**src/rtl/scsi_ctrl_pkg.sv**
```systemverilog
// Shared state encoding and default timing constants for the BeebSCSI
// handshake controller.
package scsi_ctrl_pkg;

    typedef enum logic [1:0] {
        IDLE,
        SETUP,
        ACK_HOLD,
        RELEASE
    } state_t;

    localparam int DEF_SYNC_STAGES = 2;
    localparam int DEF_SETUP_CYC   = 2;
    localparam int DEF_TIMEOUT_CYC = 1023;

endpackage

```
**src/rtl/signal_synchroniser.sv**
```systemverilog
// Multi-flop synchroniser for one asynchronous input; all stages clear on
// synchronous reset.
module signal_synchroniser #(
    parameter int STAGES = 2
) (
    input  logic clock,
    input  logic nReset,
    input  logic async_in,
    output logic sync_out
);

    logic [STAGES-1:0] chain;

    always_ff @(posedge clock) begin
        if (!nReset) chain <= '0;
        else         chain <= {chain[STAGES-2:0], async_in};
    end

    assign sync_out = chain[STAGES-1];

endmodule

```
**src/rtl/scsi_handshake_controller.sv**
```systemverilog
// Turns host data-register accesses into a SCSI REQ/ACK handshake and drives
// the data inverter enables and the read-data latch strobe.
module scsi_handshake_controller
    import scsi_ctrl_pkg::*;
#(
    parameter int SYNC_STAGES = DEF_SYNC_STAGES,
    parameter int SETUP_CYC   = DEF_SETUP_CYC,
    parameter int TIMEOUT_CYC = DEF_TIMEOUT_CYC
) (
    input  logic clock,
    input  logic nReset,
    input  logic hostSel,
    input  logic hostRnW,
    input  logic scsiReq,
    input  logic scsiIo,
    input  logic scsiBsy,
    input  logic scsiRst,
    input  logic irqEnable,
    output logic scsiAck,
    output logic busOutOE,
    output logic hostOutOE,
    output logic dataLatchEn,
    output logic irq,
    output logic timeoutErr
);

    localparam int TW = $clog2(TIMEOUT_CYC + 1);

    logic [5:0] raw_in;
    logic [5:0] sync_in;
    logic       sel_s, rnw_s, req_s, io_s, bsy_s, rst_s;

    assign raw_in = {hostSel, hostRnW, scsiReq, scsiIo, scsiBsy, scsiRst};
    assign {sel_s, rnw_s, req_s, io_s, bsy_s, rst_s} = sync_in;

    for (genvar i = 0; i < 6; i++) begin : g_sync
        signal_synchroniser #(.STAGES(SYNC_STAGES)) u_sync (
            .clock    (clock),
            .nReset   (nReset),
            .async_in (raw_in[i]),
            .sync_out (sync_in[i])
        );
    end

    state_t        state;
    logic [3:0]    setup_cnt;
    logic [TW-1:0] tmo_cnt;
    logic          sel_d;
    logic          accept;

    assign accept = (state == IDLE) && sel_s && !sel_d && req_s;
    assign irq    = irqEnable & req_s & (state == IDLE);

    always_ff @(posedge clock) begin
        if (!nReset) begin
            state       <= IDLE;
            setup_cnt   <= '0;
            tmo_cnt     <= '0;
            sel_d       <= 1'b0;
            scsiAck     <= 1'b0;
            busOutOE    <= 1'b0;
            hostOutOE   <= 1'b0;
            dataLatchEn <= 1'b0;
            timeoutErr  <= 1'b0;
        end else begin
            sel_d       <= sel_s;
            busOutOE    <= bsy_s & ~io_s & ~rst_s;
            hostOutOE   <= sel_s & rnw_s & io_s;
            dataLatchEn <= 1'b0;
            if (rst_s) begin
                state   <= IDLE;
                scsiAck <= 1'b0;
            end else begin
                case (state)
                    IDLE: if (accept) begin
                        state       <= SETUP;
                        setup_cnt   <= 4'(SETUP_CYC - 1);
                        dataLatchEn <= io_s;
                        timeoutErr  <= 1'b0;
                    end
                    SETUP: if (setup_cnt == '0) begin
                        state   <= ACK_HOLD;
                        scsiAck <= 1'b1;
                        tmo_cnt <= '0;
                    end else begin
                        setup_cnt <= setup_cnt - 4'd1;
                    end
                    // Abort on the edge where the count would reach TIMEOUT_CYC,
                    // so ACK is held for exactly TIMEOUT_CYC clocks.
                    ACK_HOLD: if (!req_s) begin
                        state <= RELEASE;
                    end else if (tmo_cnt == TW'(TIMEOUT_CYC - 1)) begin
                        state      <= IDLE;
                        scsiAck    <= 1'b0;
                        timeoutErr <= 1'b1;
                    end else begin
                        tmo_cnt <= tmo_cnt + 1'b1;
                    end
                    // ACK drops on leaving RELEASE: REQ fall to ACK fall is
                    // SYNC_STAGES+2 clocks.
                    RELEASE: begin
                        state   <= IDLE;
                        scsiAck <= 1'b0;
                    end
                    default: state <= IDLE;
                endcase
            end
        end
    end

endmodule
```
**config.mk**
```make
export PLATFORM = ihp-sg13g2
export DESIGN_NAME = scsi_handshake_controller
export DESIGN_NICKNAME = d
export VERILOG_FILES = /design/src/rtl/scsi_ctrl_pkg.sv /design/src/rtl/signal_synchroniser.sv /design/src/rtl/scsi_handshake_controller.sv
export SDC_FILE = /design/constraint.sdc
export NUM_CORES = 1
export LEC_CHECK = 0
export ABC_CLOCK_PERIOD_IN_PS = 3200
export BUFFER_PORTS_ARGS = -buffer_cell sg13g2_buf_2
export CAP_MARGIN = 20
export CORE_MARGIN = 22
export CORE_UTILIZATION = 26
export CTS_BUF_LIST = sg13g2_buf_8
export DETAILED_ROUTE_END_ITERATION = 16
export HOLD_SLACK_MARGIN = 0.02
export SLEW_MARGIN = 20
export SYNTH_ARGS = -nofsm -noshare
export SYNTH_HDL_FRONTEND = slang
export SYNTH_SLANG_ARGS = --single-unit
```
**constraint.sdc**
```tcl
create_clock -name clock -period 3.2 [get_ports clock]
set_input_delay 0.64 -clock clock [delete_from_list [all_inputs] [get_ports clock]]
set_output_delay 0.64 -clock clock [all_outputs]
set_load 0.005 [all_outputs]
```
Word level (Yosys, flattened, before mapping)
Cells that the tools add are included.
{"block": "classes", "n_addsub": 2, "eq_ne": 11, "n_mux": 20, "bitwise": 11, "n_reduce_logical": 17}
{"operator": "10-bit two-way mux", "count": 3}
{"operator": "10-bit one-hot mux with 2 select lines", "count": 1}
{"operator": "10-bit by 1-bit adder with 10-bit output (second input constant)", "count": 1}
{"operator": "10-bit == test (second input constant)", "count": 1}
{"operator": "2-bit != test (second input constant)", "count": 5}
{"operator": "5-bit AND reduction", "count": 2}
{"operator": "2-bit two-way mux", "count": 4}
{"operator": "4-bit two-way mux", "count": 2}
{"operator": "2-bit one-hot mux with 4 select lines", "count": 1}
{"operator": "4-bit one-hot mux with 2 select lines", "count": 1}
{"operator": "4-bit AND reduction", "count": 2}
{"operator": "1-bit bitwise AND", "count": 6}
{"operator": "1-bit two-way mux", "count": 6}
{"operator": "2-bit nonzero test", "count": 3}
{"operator": "1-bit NOT", "count": 5}
{"operator": "2-bit == test (second input constant)", "count": 2}
{"operator": "4-bit logical NOT", "count": 1}
{"operator": "4-bit OR reduction", "count": 1}
{"operator": "4-bit by 1-bit subtractor with 4-bit output (second input constant)", "count": 1}
{"operator": "1-bit logical AND", "count": 3}
{"operator": "3-bit != test (second input constant)", "count": 1}
{"operator": "1-bit one-hot mux with 3 select lines", "count": 1}
{"operator": "3-bit AND reduction", "count": 1}
{"operator": "3-bit nonzero test", "count": 1}
{"operator": "6 further kinds", "count": 6}
{"block": "totals", "register_bits": 34, "inputBits": 9, "output_inout_bits": 6, "wordCells": 76}

Depth between registers and ports, before layout
Gate-level depths: netlist of the first run.
{"block": "logic_depth", "word_depth": 6, "depth_mapped": 7, "mapped_depth_nobuf": 5}

Modules after synthesis
From an unflattened synthesis of the first run, not the netlist that was laid out.
{"block": "unflattened", "hier_cells": 169, "area_unflattened_um2": 2952.0}
{"mod": "scsi_handshake_controller", "instances": 1, "cells_each": 139, "area_each_um2": 2211.8, "seq_area_each_um2": 1077.8}
{"mod": "signal_synchroniser", "instances": 6, "cells_each": 5, "area_each_um2": 123.4, "seq_area_each_um2": 98.0}

Worst setup path before layout of the first run
No wires, ideal clock.
{"block": "synth_timing", "kind": "input to output", "from": "input port irqEnable", "to": "output port irq", "t_arrival_ns": 0.711, "required_time_ns": 2.560, "setup_slack_ns": 1.849, "path_stages": 1, "path_buffers": 0, "cell_sequence": "and2_1"}
{"block": "synth_between", "elab_chain_len": 2}
{"item": "from (decl)", "line": "scsi_handshake_controller.sv:18", "text": "input logic irqEnable,"}
{"item": "1-bit bitwise AND (2 in series)", "line": "scsi_handshake_controller.sv:52", "text": "assign irq = irqEnable & req_s & (state == IDLE);"}
{"item": "to (decl)", "line": "scsi_handshake_controller.sv:23", "text": "output logic irq,"}
No other way between the ends.

Worst setup path after layout of the first run
Ends and elaborated chain as after synthesis.

==> results of run 1 <==
cells by family (layout without fill, tap and decap cells):
family | Yosys count | in the layout | synth area share [%]
simple gates | 81 | 81 | 24.9
compound gates | 42 | 42 | 13.3
flops | 34 | 34 | 54.4
buf+inv | 19 | 50 | 7.11
other cells | 1 | 34 | 0.237
metrics by stage:
step / power [mW] / hold slack [ps] / instances / instance area (sq um)
floorplan: 0.621 / 243 / 210 / 3300
detailed placement: 0.627 / 249 / 226 / 3340
finish: 0.951 / 258 / 241 / 3590
CTS: 0.962 / 260 / 241 / 3590
global placement: 0.626 / 250 / 226 / 3340
global route: 0.985 / 263 / 241 / 3590
synthesized netlist by cell type:
library cell | count | share of area, %
nor4_2 | 1 | 0.71
or4_1 | 1 | 0.47
nor3_2 | 1 | 0.53
a21oi_1 | 16 | 4.7
buf_4 | 1 | 0.47
nor3_1 | 10 | 3.0
and3_1 | 2 | 0.83
and4_1 | 2 | 0.95
or3_1 | 1 | 0.41
buf_2 | 1 | 0.30
nor2_1 | 14 | 3.3
buf_16 | 2 | 3.0
nor2b_2 | 1 | 0.41
buf_8 | 1 | 0.77
nand4_1 | 2 | 0.71
a21oi_2 | 2 | 0.95
buf_1 | 2 | 0.47
inv_1 | 12 | 2.1
or2_1 | 1 | 0.30
tiehi | 1 | 0.24
and2_1 | 15 | 4.4
nor4_1 | 1 | 0.36
a22oi_1 | 3 | 1.1
dfrbpq_1 | 34 | 54
o21ai_1 | 19 | 5.6
nand3b_1 | 4 | 1.7
nor2b_1 | 8 | 2.4
nand3_1 | 3 | 0.89
a221oi_1 | 2 | 0.95
nand2b_1 | 4 | 1.2
nand2_1 | 10 | 2.4
metal layers:
layer / routed length (um) / up-vias / GRT usage (%) / share of wire [%]
Metal1: - / 727 / - / -
Metal2: 2340 / 555 / 7.37 / 51
Metal3: 1980 / 47 / 4.57 / 43
Metal4: 238 / 0 / 0 / 5.2
Metal5: 0 / - / 0 / 0
registers in the layout, indices dropped and copies added, names as in the netlist:
register,flops
sel_d,1
tmo_cnt,10
timeoutErr,1
scsiAck,1
busOutOE,1
hostOutOE,1
g_sync.u_sync.chain,12
state,2
dataLatchEn,1
setup_cnt,4
how the worst max path moves through the flow:
stage	start	end	slack [ps]	depth (start not counted)
finish	irqEnable	irq	1720	3
global route	state[1]	irq	1640	4
floorplan	irqEnable	irq	1850	1
CTS	state[1]	irq	1700	4
detailed placement	irqEnable	irq	1710	3
global placement	irqEnable	irq	1720	3
area by class of cell:
cell class | count | area [sq um] | area share, %
inverter | 12 | 65.3 | 1.82
timing repair buffer | 23 | 192 | 5.36
sequential | 34 | 1670 | 46.5
tie | 34 | 247 | 6.88
multi-input combinational | 123 | 1170 | 32.6
clock buffer | 9 | 212 | 5.92
clock inverter | 6 | 32.7 | 0.911
worst max-delay path: cells and delay by family:
family	cells	cell delay, ps
buffers and inverters	2	120
and+or+nand+nor	1	80
report_power, final:
| part | internal [mW] | switching, mW | total [mW] |
|---|---|---|---|
| registers | 0.586 | 0.00324 | 0.589 |
| clock network | 0.211 | 0.116 | 0.328 |
| logic | 0.0124 | 0.0206 | 0.0331 |
==> impl_metrics.csv, run 1 <==
group,metric,value,unit
status,status,"complete, no violations",
sta,finClkSkew,1.62,ps
cts,clock-root-buffer,"buf_8",
logic_synthesis,syn_avg_cell_area,17.3,sq um
finish,n_fill_cell,782,
floorplan,die_h,153,um
setup_path,cp_common_cell,"buf_2",
finish,drive_gt1_share,11.6,%
sta,fmax,674,MHz
global_routing,grt_pass1_vias,1329,
global_routing,grt.overflow.total,0,
setup_path,rr_worst_depth,7,
drt,vias,1329,
drt,wl_per_cell,18.9,um
sta,setup_violations,0,
sta,rsz0062_at_grt,"false",
global_routing,grt_usage,2.90,%
sta,drv_fanout,0,
setup_path,crit_type,"input port to output port",
place,hpwl,3.53,mm
logic_synthesis,ys_ff_latch,34,
logic_synthesis,yosysWarnings,1,
drt,dr.pass1.iters,4,
floorplan,num_rows,28,
drt,ant_nets,0,
drt,wl,4.56,mm
setup_path,worstPathCellList,"buf_2 -> and2_1 -> buf_2",
setup_path,startpoint_type,"input port",
sta,setup_ws,1720,ps
cts,numCtsBuffers,9,
cts,cts_setup_buffers,0,
floorplan,start_util,26.8,%
min_path,min_from,"g_sync[3].u_sync.chain[0]",
sta,tightestPinTransition,268,ps
setup_path,crit-reg2reg-launch,"state[1]",
finish,most-common-layout-cells,"34 x dfrbpq_1, 34 x tiehi, 19 x o21ai_1",
global_routing,grt_pass1_wl,7.50,mm
cts,cts-htree-levels,3,
finish,nNetsFinal,246,
cts,cts.repair.resized,0,
place,port_buffers,14,
min_path,min_path_type,"flop to flop",
setup_path,setup.worst_path.end_class,"output port",
drt,drcViolationCount,0,
drt,via_per_inst,5.51,
logic_synthesis,netlist-cell-type-count,31,
sta,post-route-min-period,1480,ps
cts,cts_num_sinks,34,
pwr,vdd_drop_max,0.00221,V
cts,cts_tree,"built",
global_routing,antenna_found_initial,0,
cts,cts_buffer_depth,2,
pwr,p_leak,500,nW
finish,final_core_util,31.4,%
pwr,cellPowerDensity,265,mW/mm^2
min_path,min_to,"g_sync[3].u_sync.chain[1]",
drt,initialDrtViolationCount,61,
sta,slew_viol_final,0,
setup_path,worstPathArrival,840,ps
floorplan,io_pins,15,
setup_path,path_max_fanout,1,
min_path,whs_path_depth,1,
job,maxCapViolCount,0,
place,pre_cts_slack,1710,ps
setup_path,r2r-end,"tmo_cnt[4]",
sta,tns,0,ps
cts,holdBufCountCts,0,
cts,clk_latency,170,ps
setup_path,crit_slowest_cell,"and2_1",
floorplan,core_area,0.0114,sq mm
floorplan,tap_cells,0,
floorplan,die-area,0.0233,sq mm
sta,post-route-period-util,46.4,%
finish,antenna_cells,0,
setup_path,cp.required,2560,ps
finish,area_growth,17.1,%
place,place.gp.congestion,0.481,
sta,slew_headroom,89.3,%
logic_synthesis,syn-cell-area,0.00306,sq mm
cts,cts.clk_slew.worst_paths,30,ps
floorplan,die_x,153,um
sta,hold_violations,0,
logic_synthesis,syn_inst,177,
setup_path,r2r_slack,1870,ps
global_routing,grt_max_degree,9,
logic_synthesis,seq_area_frac_synth,54.4,%
setup_path,cp_slowest_stage_delay,80,ps
No activity file was read; power rests on OpenSTA's default activity.
==> inputs of run 2 (changes only) <==
--- a/config.mk
+++ b/config.mk
@@ -5,7 +5,7 @@
 export SDC_FILE = /design/constraint.sdc
 export NUM_CORES = 1
 export LEC_CHECK = 0
-export ABC_CLOCK_PERIOD_IN_PS = 3200
+export ABC_CLOCK_PERIOD_IN_PS = 1500
 export BUFFER_PORTS_ARGS = -buffer_cell sg13g2_buf_2
 export CAP_MARGIN = 20
 export CORE_MARGIN = 22
==> constraint.sdc (replaced) <==
create_clock -name clock -period 1.5 [get_ports clock]
set_input_delay 0.3 -clock clock [delete_from_list [all_inputs] [get_ports clock]]
set_output_delay 0.3 -clock clock [all_outputs]
set_load 0.005 [all_outputs]
==> impl_metrics.csv, run 2 (synthesis results as in run 1) <==
group,metric,value,unit
finish,nNetsFinal,249,
floorplan,die_x,153,um
min_path,min_from,"g_sync[1].u_sync.chain[1]",
sta,tns,0,ps
finish,drive_gt1_share,11.5,%
place,placed_cell_area,0.00336,sq mm
finish,most-common-layout-cells,"34 x dfrbpq_1, 34 x tiehi, 19 x o21ai_1",
setup_path,crit-reg2reg-launch,"tmo_cnt[2]",
setup_path,crit_type,"flop to output port",
floorplan,start_util,26.8,%
floorplan,die-area,0.0233,sq mm
cts,holdBufCountCts,0,
cts,cts_tree,"built",
global_routing,grt_pass1_vias,1364,
global_routing,grt.overflow.total,0,
cts,cts_buffer_depth,2,
global_routing,grt_pass1_wl,8.01,mm
drt,via_per_inst,5.56,
drt,dr.pass1.iters,4,
sta,drv_fanout,0,
setup_path,cp-startpoint,"state[0]",
floorplan,num_rows,28,
finish,final_core_util,31.6,%
finish,top_register,"g_sync.u_sync.chain",
floorplan,tap_cells,0,
global_routing,grt_usage,3.10,%
setup_path,cp.required,1200,ps
global_routing,grt_max_degree,9,
drt,wl_per_cell,19.8,um
place,hpwl,3.71,mm
sta,post-route-min-period,1280,ps
finish,final_cell_area,0.00361,sq mm
sta,hold_violations,0,
global_routing,antenna_found_initial,0,
setup_path,worstPathArrival,980,ps
cts,cts_setup_buffers,0,
sta,setup_violations,0,
finish,area_growth,17.8,%
status,status,"complete, no violations",
drt,drcViolationCount,0,
job,maxCapViolCount,0,
setup_path,r2r_slack,240,ps
drt,vias,1357,
finish,largest_reg_flops,12,
floorplan,core_area,0.0114,sq mm
finish,top_regs,"g_sync.u_sync.chain x12, tmo_cnt x10, setup_cnt x4",
cts,cts-htree-levels,3,
min_path,whs_path_depth,2,
pwr,vdd_drop_max,0.00245,V
cts,cts.clk_slew.worst_paths,30,ps
floorplan,die_h,153,um
setup_path,rr_worst_depth,6,
drt,initialDrtViolationCount,61,
place,place.gp.congestion,0.481,
sta,slew_headroom,90.3,%
drt,wl,4.83,mm
cts,cts_num_sinks,34,
sta,finClkSkew,2.02,ps
drt,ant_nets,0,
drt,metal2_length,2.72,mm
setup_path,startpoint_type,"flop",
sta,post-route-period-util,85.6,%
cts,numCtsBuffers,9,
sta,tightestPinTransition,243,ps
finish,antenna_cells,0,
sta,rsz0062_at_grt,"false",
drt,route.metal3.wl,2.01,mm
sta,fmax,779,MHz
setup_path,path_max_fanout,6,
cts,cts.repair.resized,0,
pwr,cellPowerDensity,564,mW/mm^2
pwr,p_leak,502,nW
setup_path,r2r-end,"tmo_cnt[0]",
sta,slew_viol_final,0,
floorplan,io_pins,15,
min_path,min_to,"busOutOE",
cts,clk_latency,170,ps
cts,clock-root-buffer,"buf_8",
min_path,min_path_type,"flop to flop",
setup_path,setup.worst_path.end_class,"output port",
place,port_buffers,14,
drt,route.metal4.wl,105,um
run 2: cell count changes in the layout (fill, tap and decap cells not counted):
cell,before,now
buf_1,9,12
run 2: worst max-delay path, stage by stage (launching register included):
cell      delay [ps]
dfrbpq_1         220
buf_1            120
inv_1             90
nand2_1           80
nor2_1           110
and2_1           110
buf_2             70
run 2: metrics by stage:
stage | hold WS [ps] | setup WS (ps) | std cells | power (mW)
5_1_grt | 266 | 88.5 | 244 | 2.11
2_1_floorplan | 243 | 432 | 210 | 1.32
6_report | 256 | 216 | 244 | 2.03
4_1_cts | 259 | 194 | 244 | 2.05
3_5_place_dp | 251 | 286 | 229 | 1.34
3_3_place_gp | 250 | 318 | 229 | 1.34
run 2: how the worst max path moves through the flow:
| stage | to | slack [ps] |
|---|---|---|
| floorplan | tmo_cnt[9] | 430 |
| global placement | tmo_cnt[0] | 320 |
| detailed placement | tmo_cnt[0] | 290 |
| CTS | irq | 190 |
| global route | irq | 90 |
| finish | irq | 220 |
run 2: layout make-up:
cell class              count  area (sq um)
clock buffers               9           212
clock inverters             6          32.7
fillers                   764          7820
inverters                  12          65.3
multi-input cells         123          1170
flip-flops and latches     34          1670
tie cells                  34           247
repair buffers             26           214
run 2: layer usage:
layer	track usage, %	vias to the layer above	share of wire (%)
Metal5	0	-	0
Metal4	0	0	2.2
Metal3	4.66	30	42
Metal2	8.15	593	56
Metal1	-	734	-
run 2: report_power, final:
| part | internal, mW | switching, mW |
|---|---|---|
| registers | 1.25 | 0.00777 |
| clock network | 0.451 | 0.252 |
| logic | 0.0267 | 0.0444 |
| total | 1.73 | 0.304 |
==> inputs of run 3 (changes only) <==
--- a/config.mk
+++ b/config.mk
@@ -7,9 +7,9 @@
 export LEC_CHECK = 0
 export ABC_CLOCK_PERIOD_IN_PS = 1500
 export BUFFER_PORTS_ARGS = -buffer_cell sg13g2_buf_2
-export CAP_MARGIN = 20
+export CAP_MARGIN = 10
 export CORE_MARGIN = 22
-export CORE_UTILIZATION = 26
+export CORE_UTILIZATION = 45
 export CTS_BUF_LIST = sg13g2_buf_8
 export DETAILED_ROUTE_END_ITERATION = 16
 export HOLD_SLACK_MARGIN = 0.02
==> impl_metrics.csv, run 3 (synthesis results as in run 1) <==
group,metric,value,unit
status,status,"complete, no violations",
drt,initialDrtViolationCount,94,
setup_path,worstPathCellList,"buf_1 -> inv_1 -> nand2_1 -> nor2_1 -> and2_1 -> buf_2",
cts,cts.repair.resized,0,
setup_path,path_max_fanout,5,
setup_path,startpoint_type,"flop",
finish,top_regs,"g_sync.u_sync.chain x12, tmo_cnt x10, setup_cnt x4",
finish,top_register,"g_sync.u_sync.chain",
pwr,cellPowerDensity,569,mW/mm^2
drt,drcViolationCount,0,
pwr,comb_power_share,3.5,%
pwr,vdd_drop_max,0.00808,V
setup_path,cp.required,1200,ps
global_routing,grt_pass1_vias,1348,
place,hpwl,3.51,mm
setup_path,crit_type,"flop to output port",
global_routing,antenna_found_initial,0,
floorplan,die-area,0.0160,sq mm
sta,slew_viol_final,0,
drt,wl,4.68,mm
global_routing,grt_usage,4.46,%
pwr,clkPwrFrac,35.0,%
setup_path,setup.worst_path.end_class,"output port",
sta,tightestPinTransition,244,ps
cts,cts_buffer_depth,2,
sta,slew_headroom,90.3,%
pwr,p_seq_share,61.5,%
place,placed_cell_area,0.00335,sq mm
setup_path,worstPathArrival,950,ps
floorplan,num_rows,21,
setup_path,cp_slowest_stage_delay,200,ps
drt,ant_nets,0,
sta,hold_violations,0,
floorplan,die_h,126,um
min_path,whs_path_depth,1,
finish,antenna_cells,0,
sta,finClkSkew,3.55,ps
finish,drive_gt1_share,11.6,%
sta,fmax,798,MHz
sta,setup_violations,0,
floorplan,tap_cells,0,
cts,clock-root-buffer,"buf_8",
finish,area_growth,17.4,%
finish,fin_cells,242,
floorplan,start_util,47.0,%
job,maxCapViolCount,0,
finish,most-common-layout-cells,"34 x dfrbpq_1, 34 x tiehi, 19 x o21ai_1",
global_routing,grt.overflow.total,0,
cts,numCtsBuffers,9,
sta,post-route-min-period,1250,ps
cts,cts-htree-levels,3,
pwr,p_int,1.73,mW
finish,final_cell_area,0.00359,sq mm
pwr,p_sw_share,15.4,%
cts,cts_setup_buffers,0,
global_routing,grt_max_degree,9,
floorplan,die_x,126,um
drt,dr.pass1.iters,4,
cts,cts.clk_slew.worst_paths,30,ps
sta,hold-worst-slack,258,ps
cts,cts_tree,"built",
place,place.gp.congestion,0.480,
place,port_buffers,14,
sta,drv_fanout,0,
place,pre_cts_slack,306,ps
cts,clk_latency,170,ps
drt,via_per_inst,5.60,
setup_path,rr_worst_depth,6,
cts,holdBufCountCts,0,
drt,vias,1354,
sta,setup_ws,247,ps
pwr,netSwitchingPower,315,uW
floorplan,core_area,0.00652,sq mm
finish,largest_reg_flops,12,
sta,tns,0,ps
global_routing,grt_pass1_wl,7.88,mm
finish,n_fill_cell,341,
place,placedCellCount,227,
finish,nNetsFinal,247,
min_path,min_path_type,"flop to flop",
cts,cts_num_sinks,34,
sta,post-route-period-util,83.6,%
drt,wl_per_cell,19.3,um
setup_path,crit_slowest_cell,"dfrbpq_1",
sta,rsz0062_at_grt,"false",
pwr,p_leak,203,nW
floorplan,io_pins,15,
run 3: changes by cell type in the layout (fill, tap and decap cells not counted), sizes merged:
cell  delta
buf      -2
run 3: worst max-delay path, delay by kind of cell (launching register included):
kind	cells	cell delay (ps)
DFF	1	200
and+or+nand+nor	3	280
buffers and inverters	3	290
run 3: cell type report:
class	count	area [sq um]	share of cell area (%)
sequential	34	1670	46.4
inverter	12	65.3	1.82
clock buffer	9	212	5.91
clock inverter	6	32.7	0.909
tie	34	247	6.87
timing repair buffer	24	200	5.56
multi-input combinational	123	1170	32.6
run 3: stage by stage:
step | util [%] | power, mW
2_1_floorplan | - | 1.32
3_3_place_gp | 51.4 | 1.34
3_5_place_dp | 51.4 | 1.34
4_1_cts | 55.1 | 2.05
5_1_grt | 55.1 | 2.10
6_report | 55.1 | 2.04
run 3: path summary, 6_finish.rpt:
path	slack (ps)	from	to
hold / removal	260	g_sync[0].u_sync.chain[0]	g_sync[0].u_sync.chain[1]
hold reg to reg	260	g_sync[0].u_sync.chain[0]	g_sync[0].u_sync.chain[1]
setup reg to reg	290	tmo_cnt[2]	tmo_cnt[3]
setup / recovery	250	state[0]	irq
run 3: power by group through the flow:
stage | Clock, mW | Combinational (mW) | Sequential, mW
6_report | 0.715 | 0.0723 | 1.26
5_1_grt | 0.762 | 0.0824 | 1.26
4_1_cts | 0.725 | 0.0710 | 1.26
3_5_place_dp | 0 | 0.0707 | 1.27
3_3_place_gp | 0 | 0.0690 | 1.27
2_1_floorplan | 0 | 0.0596 | 1.26
run 3: routing by layer:
metal   global-route usage (%)  vias up  wire, um
Metal5                       0        -         0
Metal4                       0        0       256
Metal3                    6.55       48      1930
Metal2                    12.0      583      2490
Metal1                       -      723         -
